--- src/rtl/ps2_pkg.sv ---
// Shared types and constants for the PS/2 keyboard front end:
// the key event record, decoder states, prefix bytes and the discard list.
package ps2_pkg;

  typedef struct packed {
    logic [7:0] code;
    logic       ext;
    logic       brk;
  } key_evt_t;

  typedef enum logic [1:0] {
    ST_IDLE,
    ST_EXT,
    ST_BRK,
    ST_EXT_BRK
  } dec_state_t;

  localparam logic [7:0] PS2_EXT    = 8'hE0;
  localparam logic [7:0] PS2_BRK    = 8'hF0;
  localparam logic [7:0] PS2_OVR0   = 8'h00;
  localparam logic [7:0] PS2_BAT_OK = 8'hAA;
  localparam logic [7:0] PS2_PAUSE  = 8'hE1;
  localparam logic [7:0] PS2_ACK    = 8'hFA;
  localparam logic [7:0] PS2_RESEND = 8'hFE;
  localparam logic [7:0] PS2_OVR1   = 8'hFF;

  function automatic logic is_discard(input logic [7:0] b);
    return (b == PS2_OVR0) || (b == PS2_BAT_OK) || (b == PS2_PAUSE) ||
           (b == PS2_ACK)  || (b == PS2_RESEND) || (b == PS2_OVR1);
  endfunction

  // Legacy packed key word: optional E0 and F0 prefix bytes ahead of the code.
  function automatic logic [31:0] pack_key(input key_evt_t e);
    logic [31:0] k;
    k = {24'h000000, e.code};
    if (e.ext && e.brk)  k = {8'h00, PS2_EXT, PS2_BRK, e.code};
    else if (e.ext)      k = {16'h0000, PS2_EXT, e.code};
    else if (e.brk)      k = {16'h0000, PS2_BRK, e.code};
    return k;
  endfunction

endpackage

--- src/rtl/ps2_key_decoder_if.sv ---
// Event handshake between the key decoder (master) and the CPU-side consumer (slave).
interface ps2_key_decoder_if;
  logic       evt_valid;
  logic       evt_ready;
  logic [7:0] evt_code;
  logic       evt_ext;
  logic       evt_brk;

  modport master (output evt_valid, evt_code, evt_ext, evt_brk, input evt_ready);
  modport slave  (input evt_valid, evt_code, evt_ext, evt_brk, output evt_ready);
endinterface

--- src/rtl/ps2_frame_rx.sv ---
// PS/2 frame receiver: line synchroniser, falling-edge detect, shifter,
// odd-parity/stop check and an inter-edge timeout that abandons partial frames.
module ps2_frame_rx #(
  parameter int SYNC_STAGES    = 2,
  parameter int TIMEOUT_CYCLES = 100000
) (
  input  logic       clk,
  input  logic       clrn,
  input  logic       en,
  input  logic       ps2_clk,
  input  logic       ps2_data,
  output logic       byte_valid,
  output logic [7:0] byte_data,
  output logic       byte_err
);
  localparam int TW = $clog2(TIMEOUT_CYCLES + 1);

  logic [SYNC_STAGES-1:0] clk_sync, dat_sync;
  logic          clk_q;
  logic [3:0]    bit_cnt;
  logic [7:0]    shreg;
  logic          par_bit;
  logic [TW-1:0] tmo;
  logic          fall, din;

  assign fall = clk_q & ~clk_sync[SYNC_STAGES-1];
  assign din  = dat_sync[SYNC_STAGES-1];

  always_ff @(posedge clk) begin
    if (!clrn || !en) begin
      // Idle PS/2 lines are high; preload so leaving reset never fakes an edge.
      clk_sync   <= '1;
      dat_sync   <= '1;
      clk_q      <= 1'b1;
      bit_cnt    <= 4'd0;
      shreg      <= 8'h00;
      par_bit    <= 1'b0;
      tmo        <= '0;
      byte_valid <= 1'b0;
      byte_data  <= 8'h00;
      byte_err   <= 1'b0;
    end else begin
      clk_sync   <= {clk_sync[SYNC_STAGES-2:0], ps2_clk};
      dat_sync   <= {dat_sync[SYNC_STAGES-2:0], ps2_data};
      clk_q      <= clk_sync[SYNC_STAGES-1];
      byte_valid <= 1'b0;
      byte_err   <= 1'b0;
      if (fall) begin
        tmo <= TW'(TIMEOUT_CYCLES - 1);
        if (bit_cnt == 4'd0) begin
          if (!din) bit_cnt <= 4'd1;
        end else if (bit_cnt <= 4'd8) begin
          shreg   <= {din, shreg[7:1]};
          bit_cnt <= bit_cnt + 4'd1;
        end else if (bit_cnt == 4'd9) begin
          par_bit <= din;
          bit_cnt <= 4'd10;
        end else begin
          bit_cnt <= 4'd0;
          if (din && (^{shreg, par_bit})) begin
            byte_valid <= 1'b1;
            byte_data  <= shreg;
          end else begin
            byte_err <= 1'b1;
          end
        end
      end else if (bit_cnt != 4'd0) begin
        if (tmo == '0) bit_cnt <= 4'd0;
        else           tmo     <= tmo - 1'b1;
      end
    end
  end
endmodule

--- src/rtl/ps2_key_decoder.sv ---
// PS/2 keyboard front end: E0/F0 prefix decoder, event FIFO, legacy cur_key and sticky errors.
// Optional typematic-repeat filter enabled by defining KBD_REPEAT_FILTER_EN.
module ps2_key_decoder
  import ps2_pkg::*;
#(
  parameter int FIFO_DEPTH     = 8,
  parameter int SYNC_STAGES    = 2,
  parameter int TIMEOUT_CYCLES = 100000
) (
  input  logic                        clk,
  input  logic                        clrn,
  input  logic                        en,
  input  logic                        ps2_clk,
  input  logic                        ps2_data,
  input  logic                        clr_err,
  ps2_key_decoder_if.master           evt,
  output logic [31:0]                 cur_key,
  output logic [$clog2(FIFO_DEPTH):0] fifo_count,
  output logic                        overflow,
  output logic                        frame_err
);
  localparam int AW = $clog2(FIFO_DEPTH);

  logic       byte_valid, byte_err;
  logic [7:0] byte_data;

  ps2_frame_rx #(.SYNC_STAGES(SYNC_STAGES), .TIMEOUT_CYCLES(TIMEOUT_CYCLES)) u_rx (
    .clk(clk), .clrn(clrn), .en(en), .ps2_clk(ps2_clk), .ps2_data(ps2_data),
    .byte_valid(byte_valid), .byte_data(byte_data), .byte_err(byte_err)
  );

  dec_state_t state, state_nxt;
  logic       emit;
  key_evt_t   emit_evt;

  always_ff @(posedge clk) begin
    if (!clrn || !en) state <= ST_IDLE;
    else              state <= state_nxt;
  end

  always_comb begin
    state_nxt     = state;
    emit          = 1'b0;
    emit_evt.code = byte_data;
    emit_evt.ext  = 1'b0;
    emit_evt.brk  = 1'b0;
    if (byte_err) begin
      state_nxt = ST_IDLE;
    end else if (byte_valid) begin
      case (state)
        ST_IDLE: begin
          if (byte_data == PS2_EXT)      state_nxt = ST_EXT;
          else if (byte_data == PS2_BRK) state_nxt = ST_BRK;
          else if (!is_discard(byte_data)) emit = 1'b1;
        end
        ST_EXT: begin
          if (byte_data == PS2_BRK) begin
            state_nxt = ST_EXT_BRK;
          end else begin
            emit         = 1'b1;
            emit_evt.ext = 1'b1;
            state_nxt    = ST_IDLE;
          end
        end
        ST_BRK: begin
          emit         = 1'b1;
          emit_evt.brk = 1'b1;
          state_nxt    = ST_IDLE;
        end
        default: begin
          emit         = 1'b1;
          emit_evt.ext = 1'b1;
          emit_evt.brk = 1'b1;
          state_nxt    = ST_IDLE;
        end
      endcase
    end
  end

  logic suppress;
`ifdef KBD_REPEAT_FILTER_EN
  logic       rpt_valid;
  logic [8:0] rpt_key;
  logic       rpt_hit;

  assign rpt_hit  = rpt_valid && (rpt_key == {emit_evt.ext, emit_evt.code});
  assign suppress = emit && !emit_evt.brk && rpt_hit;

  always_ff @(posedge clk) begin
    if (!clrn || !en) begin
      rpt_valid <= 1'b0;
      rpt_key   <= 9'h000;
    end else if (emit && !suppress) begin
      if (!emit_evt.brk) begin
        rpt_valid <= 1'b1;
        rpt_key   <= {emit_evt.ext, emit_evt.code};
      end else if (rpt_hit) begin
        rpt_valid <= 1'b0;
      end
    end
  end
`else
  assign suppress = 1'b0;
`endif

  key_evt_t      mem [FIFO_DEPTH];
  logic [AW-1:0] wr_ptr, rd_ptr;
  logic [AW:0]   count;
  logic          full, pop, do_push, push_ok;

  assign full    = (count == (AW+1)'(FIFO_DEPTH));
  assign pop     = evt.evt_valid && evt.evt_ready;
  assign do_push = emit && !suppress;
  // A pop in the same cycle frees the slot, so a full FIFO still accepts the push.
  assign push_ok = do_push && (!full || pop);

  always_ff @(posedge clk) begin
    if (push_ok) mem[wr_ptr] <= emit_evt;
  end

  always_ff @(posedge clk) begin
    if (!clrn || !en) begin
      wr_ptr  <= '0;
      rd_ptr  <= '0;
      count   <= '0;
      cur_key <= 32'h0;
    end else begin
      if (push_ok) begin
        wr_ptr  <= wr_ptr + 1'b1;
        cur_key <= pack_key(emit_evt);
      end
      if (pop) rd_ptr <= rd_ptr + 1'b1;
      if (push_ok && !pop)      count <= count + 1'b1;
      else if (!push_ok && pop) count <= count - 1'b1;
    end
  end

  always_ff @(posedge clk) begin
    if (!clrn) begin
      overflow  <= 1'b0;
      frame_err <= 1'b0;
    end else if (en) begin
      overflow  <= (overflow && !clr_err) || (do_push && !push_ok);
      frame_err <= (frame_err && !clr_err) || byte_err;
    end
  end

  assign evt.evt_valid = (count != '0);
  assign evt.evt_code  = evt.evt_valid ? mem[rd_ptr].code : 8'h00;
  assign evt.evt_ext   = evt.evt_valid ? mem[rd_ptr].ext  : 1'b0;
  assign evt.evt_brk   = evt.evt_valid ? mem[rd_ptr].brk  : 1'b0;
  assign fifo_count    = count;
endmodule

--- src/flat_wrapper.sv ---
// flat-port wrapper written by rule: the top's interface ports become plain ports
module ps2_key_decoder_flat import ps2_pkg::*;
#(
  parameter int FIFO_DEPTH     = 8,
  parameter int SYNC_STAGES    = 2,
  parameter int TIMEOUT_CYCLES = 100000
)
  (clk, clrn, en, ps2_clk, ps2_data, clr_err, cur_key, fifo_count, overflow, frame_err, evt_evt_valid, evt_evt_code, evt_evt_ext, evt_evt_brk, evt_evt_ready);
  ps2_key_decoder_if evt_i ();
  input  logic clk;
  input  logic clrn;
  input  logic en;
  input  logic ps2_clk;
  input  logic ps2_data;
  input  logic clr_err;
  output logic [31:0] cur_key;
  output logic [$clog2(FIFO_DEPTH):0] fifo_count;
  output logic overflow;
  output logic frame_err;
  output wire logic [$bits(evt_i.evt_valid)-1:0] evt_evt_valid;
  output wire logic [$bits(evt_i.evt_code)-1:0] evt_evt_code;
  output wire logic [$bits(evt_i.evt_ext)-1:0] evt_evt_ext;
  output wire logic [$bits(evt_i.evt_brk)-1:0] evt_evt_brk;
  input wire logic [$bits(evt_i.evt_ready)-1:0] evt_evt_ready;
  assign evt_evt_valid = evt_i.evt_valid;
  assign evt_evt_code = evt_i.evt_code;
  assign evt_evt_ext = evt_i.evt_ext;
  assign evt_evt_brk = evt_i.evt_brk;
  assign evt_i.evt_ready = evt_evt_ready;
  ps2_key_decoder #(.FIFO_DEPTH(FIFO_DEPTH), .SYNC_STAGES(SYNC_STAGES), .TIMEOUT_CYCLES(TIMEOUT_CYCLES)) u_core (.clk(clk), .clrn(clrn), .en(en), .ps2_clk(ps2_clk), .ps2_data(ps2_data), .clr_err(clr_err), .evt(evt_i), .cur_key(cur_key), .fifo_count(fifo_count), .overflow(overflow), .frame_err(frame_err));
endmodule
--- config.mk ---
export PLATFORM = asap7
export DESIGN_NAME = ps2_key_decoder_flat
export DESIGN_NICKNAME = d
export VERILOG_FILES = /design/src/rtl/ps2_pkg.sv /design/src/rtl/ps2_key_decoder_if.sv /design/src/rtl/ps2_frame_rx.sv /design/src/rtl/ps2_key_decoder.sv /design/src/flat_wrapper.sv
export SDC_FILE = /design/constraint.sdc
export NUM_CORES = 1
export LEC_CHECK = 0
export BUFFER_PORTS_ARGS = -buffer_cell BUFx3_ASAP7_75t_R
export CORE_UTILIZATION = 56
export CORNER = BC
export CTS_CLUSTER_SIZE = 20
export DETAILED_ROUTE_END_ITERATION = 8
export GPL_ROUTABILITY_DRIVEN = 0
export GPL_TIMING_DRIVEN = 1
export HOLD_SLACK_MARGIN = 5.0
export PLACE_DENSITY = 0.77
export SLEW_MARGIN = 15
export SYNTH_ARGS = -nofsm -noshare
export SYNTH_HDL_FRONTEND = slang
export SYNTH_SLANG_ARGS = --single-unit
--- constraint.sdc ---
# times in ps, capacitances in fF
create_clock -name clk -period 350 [get_ports clk]
set_clock_uncertainty 5 [all_clocks]
set_input_delay 70 -clock clk [delete_from_list [all_inputs] [get_ports clk]]
set_output_delay 70 -clock clk [all_outputs]
set_load 0.5 [all_outputs]
After elaboration in Yosys (flattened, before gate mapping)
Memories as Yosys holds them, arrays and structs flattened. A register that Yosys moved wholly into a read port is not among the register bits.
Cells that the tools add are included.
Widths: inputs -> output; s select.

word-level totals
  memories = 1
  register bits after elaboration = 91
  input port bits = 7
  word-level logic and storage cells = 132
  output and inout port bits = 49
  bits in writable memories = 80

cells by class
  reductions and logical operators = 46
  equality and inequality tests = 14
  muxes and demuxes = 39
  order comparisons = 1
  bitwise gates (word level) = 7
  add/subtract/negate cells = 6

memory list
  name        words  width  rd ports  clocked after Yosys merged registers in  wr ports  line                    text
  u_core.mem  8      10     1         1                                        1         ps2_key_decoder.sv:106  key_evt_t mem [FIFO_DEPTH];

operators with widths
  kind                   number
  $mux 32                2
  $eq 8x8->1 const B     7
  $mux 17                3
  $mux 4                 9
  $logic_not 17->1       1
  $sub 17x1->17 const B  1
  $mux 16                1
  $mux 1                 13
  $mux 2                 5
  $logic_and 1x1->1      9
  $logic_or 1x1->1       9
  $reduce_xor 9->1       1
  $add 4x1->4 const B    2
  $eq 4x4->1 const B     2
  $logic_not 8->1        1
  $mux 8                 1
  $reduce_bool 4->1      2
  $reduce_or 2->1        4
  $add 3x1->3 const B    2
  $logic_not 1->1        6
  $mux 3                 2
  $not 1->1              6
  $reduce_and 2->1       3
  $reduce_and 3->1       2
  16 further kinds       19

Logic depth before layout (Yosys ltp)
Gate-level depths: netlist (run 1).

  depth after elaboration = 17
  depth in mapped cells = 10
  gate-level depth less buffers = 10

Cells and area by module
From an unflattened synthesis (run 1), not the netlist that was laid out.

unflattened totals
  cells, all modules = 894
  area total of the unflattened synthesis = 112.747 sq um

by module, submodules not included
  module           instances  cells an instance  seq. area each (sq um)  area an instance (sq um)
  ps2_key_decoder  1          667                31.493                  81.109
  ps2_frame_rx     1          227                13.122                  31.639

Worst setup path after synthesis (run 1)
Ideal clock, no wire load.

  path type = flip-flop to flip-flop
  start point = reg u_core.u_rx.byte_data[2]
  end point = reg u_core.count[2] (netlist: u_core.fifo_count[2])
  arrival time = 233.5 ps
  period minus slack after synthesis = 253.6 ps
  required time = 329.9 ps
  slack = 96.4 ps
  setup time = 15.1 ps
  stages on the path, launching flop included = 10
  cell sequence = DFFHQNx1 AND3x1 AND4x2 AOI221x1 AO31x2 AND2x2 FAx1 AND3x1 OA21x2 OA21x2

between the ends
  word-level cells in the longest chain between the ends = 16

ends and longest elaborated chain
  item                                                  line                    text
  from (decl)                                           ps2_frame_rx.sv:13      output logic [7:0] byte_data,
  from (signal assigned)                                ps2_frame_rx.sv:62      byte_data <= shreg;
  $eq 8x8->1 / $logic_not 8->1 (equally long branches)  ps2_pkg.sv:28           return (b == PS2_OVR0) || (b == PS2_BAT_OK) || (b == PS2_PAUSE) ||
  $logic_or 1x1->1 (3 in a row)                         ps2_pkg.sv:28
  $logic_or 1x1->1 (2 in a row)                         ps2_pkg.sv:29           (b == PS2_ACK) || (b == PS2_RESEND) || (b == PS2_OVR1);
  $mux 1                                                ps2_key_decoder.sv:54   else if (!is_discard(byte_data)) emit = 1'b1;
  $mux 1                                                ps2_key_decoder.sv:53   else if (byte_data == PS2_BRK) state_nxt = ST_BRK;
  $mux 1                                                ps2_key_decoder.sv:52   if (byte_data == PS2_EXT) state_nxt = ST_EXT;
  $pmux 1 s2 (*)                                        ps2_key_decoder.sv:50   case (state)
  $mux 1 (*)                                            ps2_key_decoder.sv:49   end else if (byte_valid) begin
  $mux 1 (*)                                            ps2_key_decoder.sv:47   if (byte_err) begin
  $logic_and 1x1->1 (*)                                 ps2_key_decoder.sv:115  assign push_ok = do_push && (!full || pop);
  $logic_not 1->1                                       ps2_key_decoder.sv:134  else if (!push_ok && pop) count <= count - 1'b1;
  $logic_and 1x1->1                                     ps2_key_decoder.sv:134
  $reduce_bool 2->1 (no source line)                    -
  to (signal assigned)                                  ps2_key_decoder.sv:133  if (push_ok && !pop) count <= count + 1'b1;
  to (signal assigned)                                  ps2_key_decoder.sv:134
  to (decl)                                             ps2_key_decoder.sv:108  logic [AW:0] count;

Every way passes the cells marked *; elsewhere a longest branch is shown, timed or not.
A chain may end at the register's enable or synchronous reset.

==> flow_summary_export.csv, run 1 <==
group,metric,value,unit
routing,route.detailed.drc,0,
worst_setup_path,crit_arrival,266,ps
synthesis,seq_area_frac_synth,41.1,%
worst_setup_path,end_kind,"primary output",
final_layout,layout_common_cells,"152 x DFFHQNx1, 102 x NAND2x1, 92 x INVx1, 89 x OA21x2, 74 x OA211x2",
synthesis,yosys.area_share.simple,23.7,%
final_layout,nNetsFinal,866,
power_and_ir_drop,max-vdd-ir-drop,3.86,mV
cts,htreeDepth,4,
grt,grt.total_usage,9.93,%
final_layout,syn_to_final_growth,8.14,%
timing,rsz0062_at_grt,"false",
timing,worstMarginPinSlew,168,ps
synthesis,synth_top_area_cell,"DFFHQNx1",
worst_setup_path,crit_path_max_incr_delay,72,ps
final_layout,final_common_cell,"DFFHQNx1",
floorplan,rows,51,
timing,setup_viol,0,
timing,clock.fmax,2940,MHz
synthesis,synth.distinct_cells,40,
timing,slew_violations,0,
routing,first_pass_iters,4,
worst_setup_path,crit_fanout,12,
floorplan,die_h,15.9,um
placed_design,post-dp-hpwl,1.40,mm
synthesis,syn_area,108,um^2
worst_setup_path,crit_slowest_cell,"DFFHQNx1",
final_layout,diodes,0,
routing,wl,2.01,mm
hold_path,hold_path_class,"input port to flop",
worst_setup_path,worstSetupPathType,"flop to primary output",
worst_setup_path,critPathTopFamily,"flip-flops",
placed_design,port_buffers,38,
routing,viasPerCell,7.29,
cts,cts_tree,"done",
synthesis,yosysWarnings,1,
power_and_ir_drop,power.density,12400,nW/um^2
grt,grt_pass1_wl,3.22,mm
worst_setup_path,rr_worst_depth,7,
cts,path_clk_slew,14,ps
routing,m2Wirelength,782,um
floorplan,die_x,15.9,um
routing,final_antenna_net_count,0,
synthesis,synth-xor-area-share,3.55,%
routing,wire_per_inst,2.07,um
worst_setup_path,start_kind,"flop",
floorplan,initial_utilization,56.7,%
grt,grt-ovfl-total,0,
synthesis,avgSynthCellArea,0.129,um^2
outcome,status,"completed",
floorplan,core,191,um^2
timing,period_share,97.3,%
routing,drt_iter0_drc,148,
power_and_ir_drop,p_leak,86.3,nW
floorplan,num_io_pins,56,
worst_setup_path,r2r_start,"u_core.u_rx.byte_data[4]$_SDFFE_PP0P_",
synthesis,syn-instance-count,843,
final_layout,drive_gt1_share,39.8,%
routing,wl_m4,159,um
synthesis,synth_area_leaders,"DFFHQNx1 41%, OA21x2 8.4%, NAND2x1 8.2%",
cts,clock_sinks,153,
routing,m3_length,1.03,mm
synthesis,synth_adder_area_share,0.188,%
hold_path,holdPathStages,2,
synthesis,synth_comb_area_leader,"simple AND/OR/NAND/NOR gates",
floorplan,die_area,253,um^2
worst_setup_path,path_depth,6,
timing,period_minus_slack,341,ps
grt,grt_pass1_vias,6671,
power_and_ir_drop,finalPower,1.46,mW
worst_setup_path,required,275,ps
worst_setup_path,cp_num_buf_inv,2,
synthesis,synth_compound_area_share,21.9,%
cts,cts_buffers,17,
cts,clk_path_buf_depth,2,
hold_path,hp-start,"ps2_clk",
synthesis,yosysTopAreaCellShare,41.1,%
timing,fin_setup_tns,0,ps
synthesis,ys_ff_latch,153,
timing,hold_viol_final,0,
grt,grt_max_degree,65,
routing,vias,7090,
cts,clk_latency,63,ps
worst_setup_path,crit_chain,"BUFx3, NAND2x1, OA211x2, OR3x1, OA211x2, BUFx3",
cts,root_buffer,"BUFx4",
run,max_cap_violations,0,
timing,relSlewSlack,47.4,%
-- power breakdown --
group	switching (mW)	internal (mW)	leakage, nW	total (mW)
clock network	0.282	0.503	6.39	0.785
registers	0.000726	0.661	25.1	0.661
logic	0.00912	0.00433	54.8	0.0135
total	0.291	1.17	86.3	1.46
-- metrics by stage --
stage	setup WS, ps	instance area, um^2	hold WS [ps]	utilization (%)	std cells
after floorplan	96.4	109	25.4	-	859
after global placement	54.2	111	26.0	57.9	941
after detailed placement	50.0	111	25.9	57.9	941
after CTS	5.56	117	14.5	61.3	973
after global routing	0.778	117	11.9	61.4	973
final	9.42	117	15.2	61.4	973
-- cell usage after synthesis --
master and count:
AND2x2 30, AND3x1 32, AND3x4 1, AND4x1 10, AND4x2 6, AND5x1 2, AO21x1 27, AO21x2 3
AO221x1 2, AO22x1 1, AO31x2 1, AO32x1 1, AOI211x1 2, AOI21x1 10, AOI221x1 2, BUFx12f 1
BUFx2 54, BUFx3 9, BUFx6f 8, DFFHQNx1 153, FAx1 1, INVx1 93, NAND2x1 102, NAND3x1 1
NOR2x1 19, NOR3x1 2, OA211x2 74, OA21x2 89, OA22x2 1, OA31x2 1, OAI21x1 3, OR2x2 29
OR2x4 1, OR3x1 35, OR4x1 4, OR4x2 1, OR5x1 7, TIELOx1 1, XNOR2x2 23, XOR2x2 1
-- final cells by class --
class | count | area (um^2)
clock buffers | 25 | 5.98
clock inverters | 7 | 0.685
fillers | 967 | 73.8
inverters | 93 | 4.08
multi-input cells | 524 | 53.6
flip-flops and latches | 153 | 44.6
well taps | 102 | 2.97
tie cells | 17 | 0.744
repair buffers | 52 | 4.61
-- final timing paths --
path	to	slack, ps
worst max-delay path	evt_evt_brk	9
worst min register to register	u_core.u_rx.dat_sync[1]$_SDFF_PP1_	26
worst min-delay path	u_core.u_rx.clk_sync[0]$_SDFF_PP1_	15
worst max register to register	u_core.mem[7][1]$_DFFE_PP_	49
-- registers in the layout, indices dropped and copies added, names as in the netlist, 2 cells and up, named ones only --
register and cells:
u_core.cur_key 11, u_core.fifo_count 4, u_core.mem 80, u_core.rd_ptr 3
u_core.state 2, u_core.u_rx.bit_cnt 4, u_core.u_rx.byte_data 8, u_core.u_rx.clk_sync 2
u_core.u_rx.dat_sync 2, u_core.u_rx.shreg 8, u_core.u_rx.tmo 17, u_core.wr_ptr 3
-- routing by layer --
layer / vias up / share of wire (%) / track usage, %
M1: 2832 / - / -
M5: 0 / 2.2 / 2.28
M3: 349 / 51 / 20.8
M2: 3867 / 39 / 22.9
M7: - / 0 / 0
M4: 42 / 7.9 / 2.29
M6: 0 / 0 / 0
-- cell families (layout without fill, tap and decap cells) --
family,count (synthesis),count (layout)
buf+inv,165,177
xor+xnor,24,24
simple gates,282,282
fa+ha+maj,1,1
compound gates,217,217
flops,153,153
other cells,1,17
-- what timing repair did --
action / in CTS / in global routing
setup buffers: 0 / 0
gates cloned: 0 / 0
setup endpoints to repair: 10 / 7
hold endpoints to repair: 0 / 0
hold buffers: 0 / 0
gates resized for setup: 1 / 1
Note: power is estimated with default switching activity, not from simulation.
==> run 2: changes to the inputs <==
--- a/config.mk
+++ b/config.mk
@@ -6,13 +6,16 @@
 export NUM_CORES = 1
 export LEC_CHECK = 0
 export BUFFER_PORTS_ARGS = -buffer_cell BUFx3_ASAP7_75t_R
+export CORE_MARGIN = 1.2
 export CORE_UTILIZATION = 56
 export CORNER = BC
+export CTS_BUF_LIST = BUFx8_ASAP7_75t_R
 export CTS_CLUSTER_SIZE = 20
 export DETAILED_ROUTE_END_ITERATION = 8
 export GPL_ROUTABILITY_DRIVEN = 0
 export GPL_TIMING_DRIVEN = 1
 export HOLD_SLACK_MARGIN = 5.0
+export MAX_ROUTING_LAYER = M5
 export PLACE_DENSITY = 0.77
 export SLEW_MARGIN = 15
 export SYNTH_ARGS = -nofsm -noshare
==> flow_summary_export.csv, run 2 (same netlist as run 1, synthesis figures left out) <==
group,metric,value,unit
outcome,status,"completed",
routing,first_pass_iters,3,
floorplan,die_h,16.3,um
final_layout,syn_to_final_growth,5.92,%
final_layout,reg_top3,"u_core.mem: 80 flops, u_core.u_rx.tmo: 17 flops, u_core.cur_key: 11 flops",
grt,grt_pass1_vias,6550,
power_and_ir_drop,finalPower,1.20,mW
worst_setup_path,crit_arrival,255,ps
timing,period_minus_slack,330,ps
timing,fin_setup_tns,0,ps
timing,slew_violations,0,
final_layout,drive_gt1_share,39.4,%
final_layout,seq_area,44.6,um^2
timing,setup_slack,19.5,ps
cts,cts_setup_buffers,0,
routing,viasPerCell,7.37,
worst_setup_path,r2r_end,"u_core.wr_ptr[0]$_SDFFE_PP0P_",
run,max_cap_violations,0,
hold_path,hp-start,"u_core.u_rx.dat_sync[0]$_SDFF_PP1_",
grt,grt-ovfl-total,0,
grt,grt_pass1_wl,3.13,mm
final_layout,diodes,0,
worst_setup_path,reg2reg_slack,54,ps
routing,wl,1.99,mm
worst_setup_path,worstSetupPathType,"flop to primary output",
cts,path_clk_slew,14,ps
worst_setup_path,start_kind,"flop",
routing,final_antenna_net_count,0,
power_and_ir_drop,max-vdd-ir-drop,3.89,mV
cts,cts_resized,0,
floorplan,core,187,um^2
power_and_ir_drop,power.density,10400,nW/um^2
worst_setup_path,rr_worst_depth,8,
timing,hold_viol_final,0,
final_layout,fillers,945,
placed_design,dp_slack,54.9,ps
worst_setup_path,r2r_start,"u_core.u_rx.byte_data[6]$_SDFFE_PP0P_",
timing,worstMarginPinSlew,169,ps
cts,root_buffer,"BUFx8",
floorplan,initial_utilization,58.1,%
placed_design,post-dp-hpwl,1.41,mm
cts,clk_path_buf_depth,2,
timing,relSlewSlack,47.1,%
worst_setup_path,required,275,ps
cts,clk_latency,49,ps
cts,clock_sinks,153,
cts,ctsHoldBuffers,0,
final_layout,top_register,"u_core.mem",
timing,setup_viol,0,
final_layout,multi_input_area,53.6,um^2
routing,wl_m4,166,um
routing,route.detailed.drc,0,
final_layout,layout_common_cells,"153 x DFFHQNx1, 102 x NAND2x1, 93 x INVx1, 89 x OA21x2, 74 x OA211x2",
power_and_ir_drop,p_leak,83.0,nW
grt,grt.total_usage,11.9,%
placed_design,placed_cells,936,
routing,drt_iter0_drc,146,
floorplan,rows,50,
cts,cts_buffers,17,
hold_path,holdPathStages,1,
worst_setup_path,crit_fanout,33,
routing,m3_length,1.02,mm
final_layout,final_common_cell,"DFFHQNx1",
floorplan,num_io_pins,56,
hold_path,hold_path_end,"u_core.u_rx.dat_sync[1]$_SDFF_PP1_",
floorplan,die_area,266,um^2
routing,vias,7130,
placed_design,port_buffers,38,
final_layout,largest_reg_flops,80,
routing,wire_per_inst,2.06,um
grt,grt_max_degree,65,
floorplan,die_x,16.3,um
worst_setup_path,end_kind,"primary output",
cts,htreeDepth,4,
routing,m2Wirelength,772,um
timing,period_share,94.4,%
final_layout,nNetsFinal,863,
cts,cts_tree,"done",
final_layout,instances_no_fill,968,
timing,clock.fmax,3030,MHz
hold_path,hold_path_class,"flop to flop",
timing,rsz0062_at_grt,"false",
==> run 2: changes by cell type in the layout (fill, tap and decap cells not counted), sizes merged <==
cell,before,now
BUF,77,67
INV,100,106
CKINVDC,0,1
==> run 2: area by class of cell <==
| cell class | instances | area share, % |
|---|---|---|
| Timing Repair Buffer | 49 | 3.83 |
| Clock inverter | 14 | 1.22 |
| Tap cell | 100 | 2.54 |
| Tie cell | 17 | 0.647 |
| Sequential cell | 153 | 38.8 |
| Clock buffer | 18 | 2.74 |
| Inverter | 93 | 3.54 |
| Multi-Input combinational cell | 524 | 46.6 |
==> run 2: worst max-delay path by stage <==
stage | end | slack, ps | depth (start not counted)
3_3_place_gp | u_core.wr_ptr[0]$_SDFFE_PP0P_ | 62 | 8
5_1_grt | evt_evt_code[7] | 12 | 6
3_5_place_dp | u_core.wr_ptr[0]$_SDFFE_PP0P_ | 55 | 8
4_1_cts | evt_evt_code[7] | 21 | 6
6_report | evt_evt_code[2] | 20 | 6
2_1_floorplan | u_core.fifo_count[2]$_SDFFE_PP0P_ | 96 | 9
==> run 2: critical path, stage by stage, from the launching register on <==
cell and delay [ps]:
DFFHQNx1 65, BUFx6f 33, NAND2x1 8, OA211x2 28, OR3x1 22, OA211x2 27, BUFx3 13
==> run 2: routing by layer <==
layer / global-route usage [%] / share of wire [%]
M2: 19.4 / 39
M5: 2.01 / 1.8
M3: 19.6 / 51
M6: - / 0
M7: - / 0
M4: 3.06 / 8.3
==> run 2: metrics by stage <==
| stage | hold slack (ps) | area [um^2] | utilization [%] |
|---|---|---|---|
| after floorplan | 25.4 | 109 | - |
| after global placement | 25.7 | 110 | 59.1 |
| after detailed placement | 25.7 | 110 | 59.1 |
| after CTS | 26.0 | 115 | 61.5 |
| after global routing | 25.3 | 115 | 61.5 |
| final | 26.1 | 115 | 61.5 |
==> run 2: power breakdown <==
group          total [mW]  internal (mW)  leakage [nW]  switching [mW]
combinational      0.0135        0.00433          54.4         0.00909
sequential          0.661          0.660          25.1        0.000719
clock               0.524          0.255          3.62           0.269
total                1.20          0.919          83.0           0.279
==> run 3: changes to the inputs <==
==> constraint.sdc (replaced) <==
# times in ps, capacitances in fF
create_clock -name clk -period 350 [get_ports clk]
set_clock_uncertainty 5 [all_clocks]
set_input_delay 70 -clock clk [delete_from_list [all_inputs] [get_ports clk]]
set_output_delay 70 -clock clk [all_outputs]
set_load 10 [all_outputs]
==> flow_summary_export.csv, run 3 (same netlist as run 1, synthesis figures left out) <==
group,metric,value,unit
timing,fin_setup_tns,0,ps
worst_setup_path,r2r_end,"u_core.mem[7][7]$_DFFE_PP_",
timing,hold_viol_final,0,
cts,clk_latency,49,ps
cts,root_buffer,"BUFx8",
cts,clk_path_buf_depth,2,
placed_design,post-dp-hpwl,1.43,mm
worst_setup_path,required,275,ps
cts,cts_resized,0,
cts,cts_tree,"done",
worst_setup_path,rr_worst_depth,7,
timing,rsz0062_at_grt,"false",
placed_design,dp_slack,56.8,ps
worst_setup_path,worstSetupPathType,"flop to primary output",
timing,relSlewSlack,49.3,%
floorplan,die_h,16.3,um
worst_setup_path,cp_num_buf_inv,2,
final_layout,multi_input_area,53.6,um^2
power_and_ir_drop,p_leak,83.4,nW
power_and_ir_drop,power.density,10400,nW/um^2
placed_design,port_buffers,38,
final_layout,fillers,939,
final_layout,diodes,0,
routing,wire_per_inst,2.09,um
placed_design,place_area,111,um^2
routing,route.detailed.drc,0,
final_layout,top_register,"u_core.mem",
grt,grt-ovfl-total,0,
floorplan,initial_utilization,58.1,%
final_layout,final_common_cell,"DFFHQNx1",
final_layout,reg_top3,"u_core.mem: 80 flops, u_core.u_rx.tmo: 17 flops, u_core.cur_key: 11 flops",
floorplan,num_io_pins,56,
worst_setup_path,crit_fanout,14,
timing,slew_violations,0,
outcome,status,"completed",
routing,viasPerCell,7.39,
worst_setup_path,crit_top_cell,"OA211x2",
run,max_cap_violations,0,
hold_path,hp-start,"u_core.u_rx.clk_sync[0]$_SDFF_PP1_",
cts,path_clk_slew,13,ps
cts,cts_buffers,17,
grt,grt.total_usage,12.1,%
floorplan,core,187,um^2
final_layout,largest_reg_flops,80,
hold_path,holdPathStages,1,
worst_setup_path,critPathTopFamily,"compound AO/OA/AOI/OAI gates",
grt,grt_max_degree,65,
worst_setup_path,end_kind,"primary output",
routing,first_pass_iters,4,
cts,ctsHoldBuffers,0,
worst_setup_path,crit_path_max_incr_delay,72,ps
routing,wl,2.03,mm
worst_setup_path,start_kind,"flop",
worst_setup_path,crit_arrival,259,ps
timing,worstMarginPinSlew,162,ps
floorplan,die_area,266,um^2
hold_path,hold_path_class,"flop to flop",
timing,period_minus_slack,334,ps
floorplan,rows,50,
worst_setup_path,crit_chain,"INVx1, OA211x2, AO21x1, OA211x2, BUFx3",
floorplan,die_x,16.3,um
power_and_ir_drop,max-vdd-ir-drop,4.06,mV
final_layout,final_area,115,um^2
grt,grt_pass1_wl,3.20,mm
cts,cts_setup_buffers,0,
grt,grt_pass1_vias,6584,
final_layout,seq_area,44.6,um^2
power_and_ir_drop,finalPower,1.19,mW
worst_setup_path,reg2reg_slack,55,ps
final_layout,nNetsFinal,867,
final_layout,drive_gt1_share,39.4,%
routing,drt_iter0_drc,216,
cts,clock_sinks,153,
timing,period_share,95.5,%
hold_path,hold_path_end,"u_core.u_rx.clk_sync[1]$_SDFF_PP1_",
worst_setup_path,crit_slowest_cell,"DFFHQNx1",
timing,setup_viol,0,
routing,vias,7186,
timing,clock.fmax,2990,MHz
cts,htreeDepth,4,
timing,setup_slack,15.9,ps
final_layout,layout_common_cells,"153 x DFFHQNx1, 102 x NAND2x1, 95 x INVx1, 89 x OA21x2, 74 x OA211x2",
final_layout,syn_to_final_growth,6.05,%
worst_setup_path,r2r_start,"u_core.u_rx.byte_data[6]$_SDFFE_PP0P_",
routing,final_antenna_net_count,0,
==> run 3: worst max path at each step <==
stage                                          startpoint                                 to  cells past startpoint
floorplan               u_core.fifo_count[3]$_SDFFE_PP0P_  u_core.fifo_count[2]$_SDFFE_PP0P_                      9
global placement    u_core.u_rx.byte_data[0]$_SDFFE_PP0P_         u_core.mem[7][7]$_DFFE_PP_                      7
detailed placement  u_core.u_rx.byte_data[6]$_SDFFE_PP0P_         u_core.mem[7][7]$_DFFE_PP_                      7
CTS                                                  flop                    evt_evt_code[1]                      5
global route                                         flop                    evt_evt_code[1]                      5
finish                                               flop                    evt_evt_code[1]                      5
==> run 3: stage by stage <==
step / util [%] / instances / hold slack [ps]
after floorplan: - / 859 / 25.4
after global placement: 59.3 / 940 / 26.0
after detailed placement: 59.3 / 940 / 26.3
after CTS: 61.6 / 972 / 25.0
after global routing: 61.6 / 972 / 25.5
final: 61.6 / 972 / 25.3
==> run 3: metal layers <==
layer | wire, um | share of wire, % | GRT usage (%)
M4 | 172 | 8.5 | 2.67
M6 | 0 | 0 | -
M5 | 36 | 1.8 | 1.87
M3 | 1020 | 50 | 19.3
M2 | 804 | 40 | 21.2
M7 | 0 | 0 | -
==> run 3: final cells by class <==
class                           instances  share of cell area (%)
Clock buffer                           18                    2.74
Timing Repair Buffer                   53                    4.13
Multi-Input combinational cell        524                    46.6
Inverter                               93                    3.54
Sequential cell                       153                    38.8
Clock inverter                         14                    1.04
Tap cell                              100                    2.54
Tie cell                               17                   0.647
==> run 3: power breakdown <==
group / switching (mW) / total, mW / internal [mW] / leakage [nW]
Combinational: 0.0228 / 0.0272 / 0.00433 / 55.0
Clock: 0.254 / 0.503 / 0.249 / 3.39
Sequential: 0.000737 / 0.661 / 0.660 / 25.1
==> run 3: worst register-to-register path, delay by kind of cell (launching register included) <==
kind                   cells  stage delay (ps)
flip-flops                 1               43
AND/OR/NAND/NOR            3              126
AO/OA/AOI/OAI              3               86
buffers and inverters      1               26
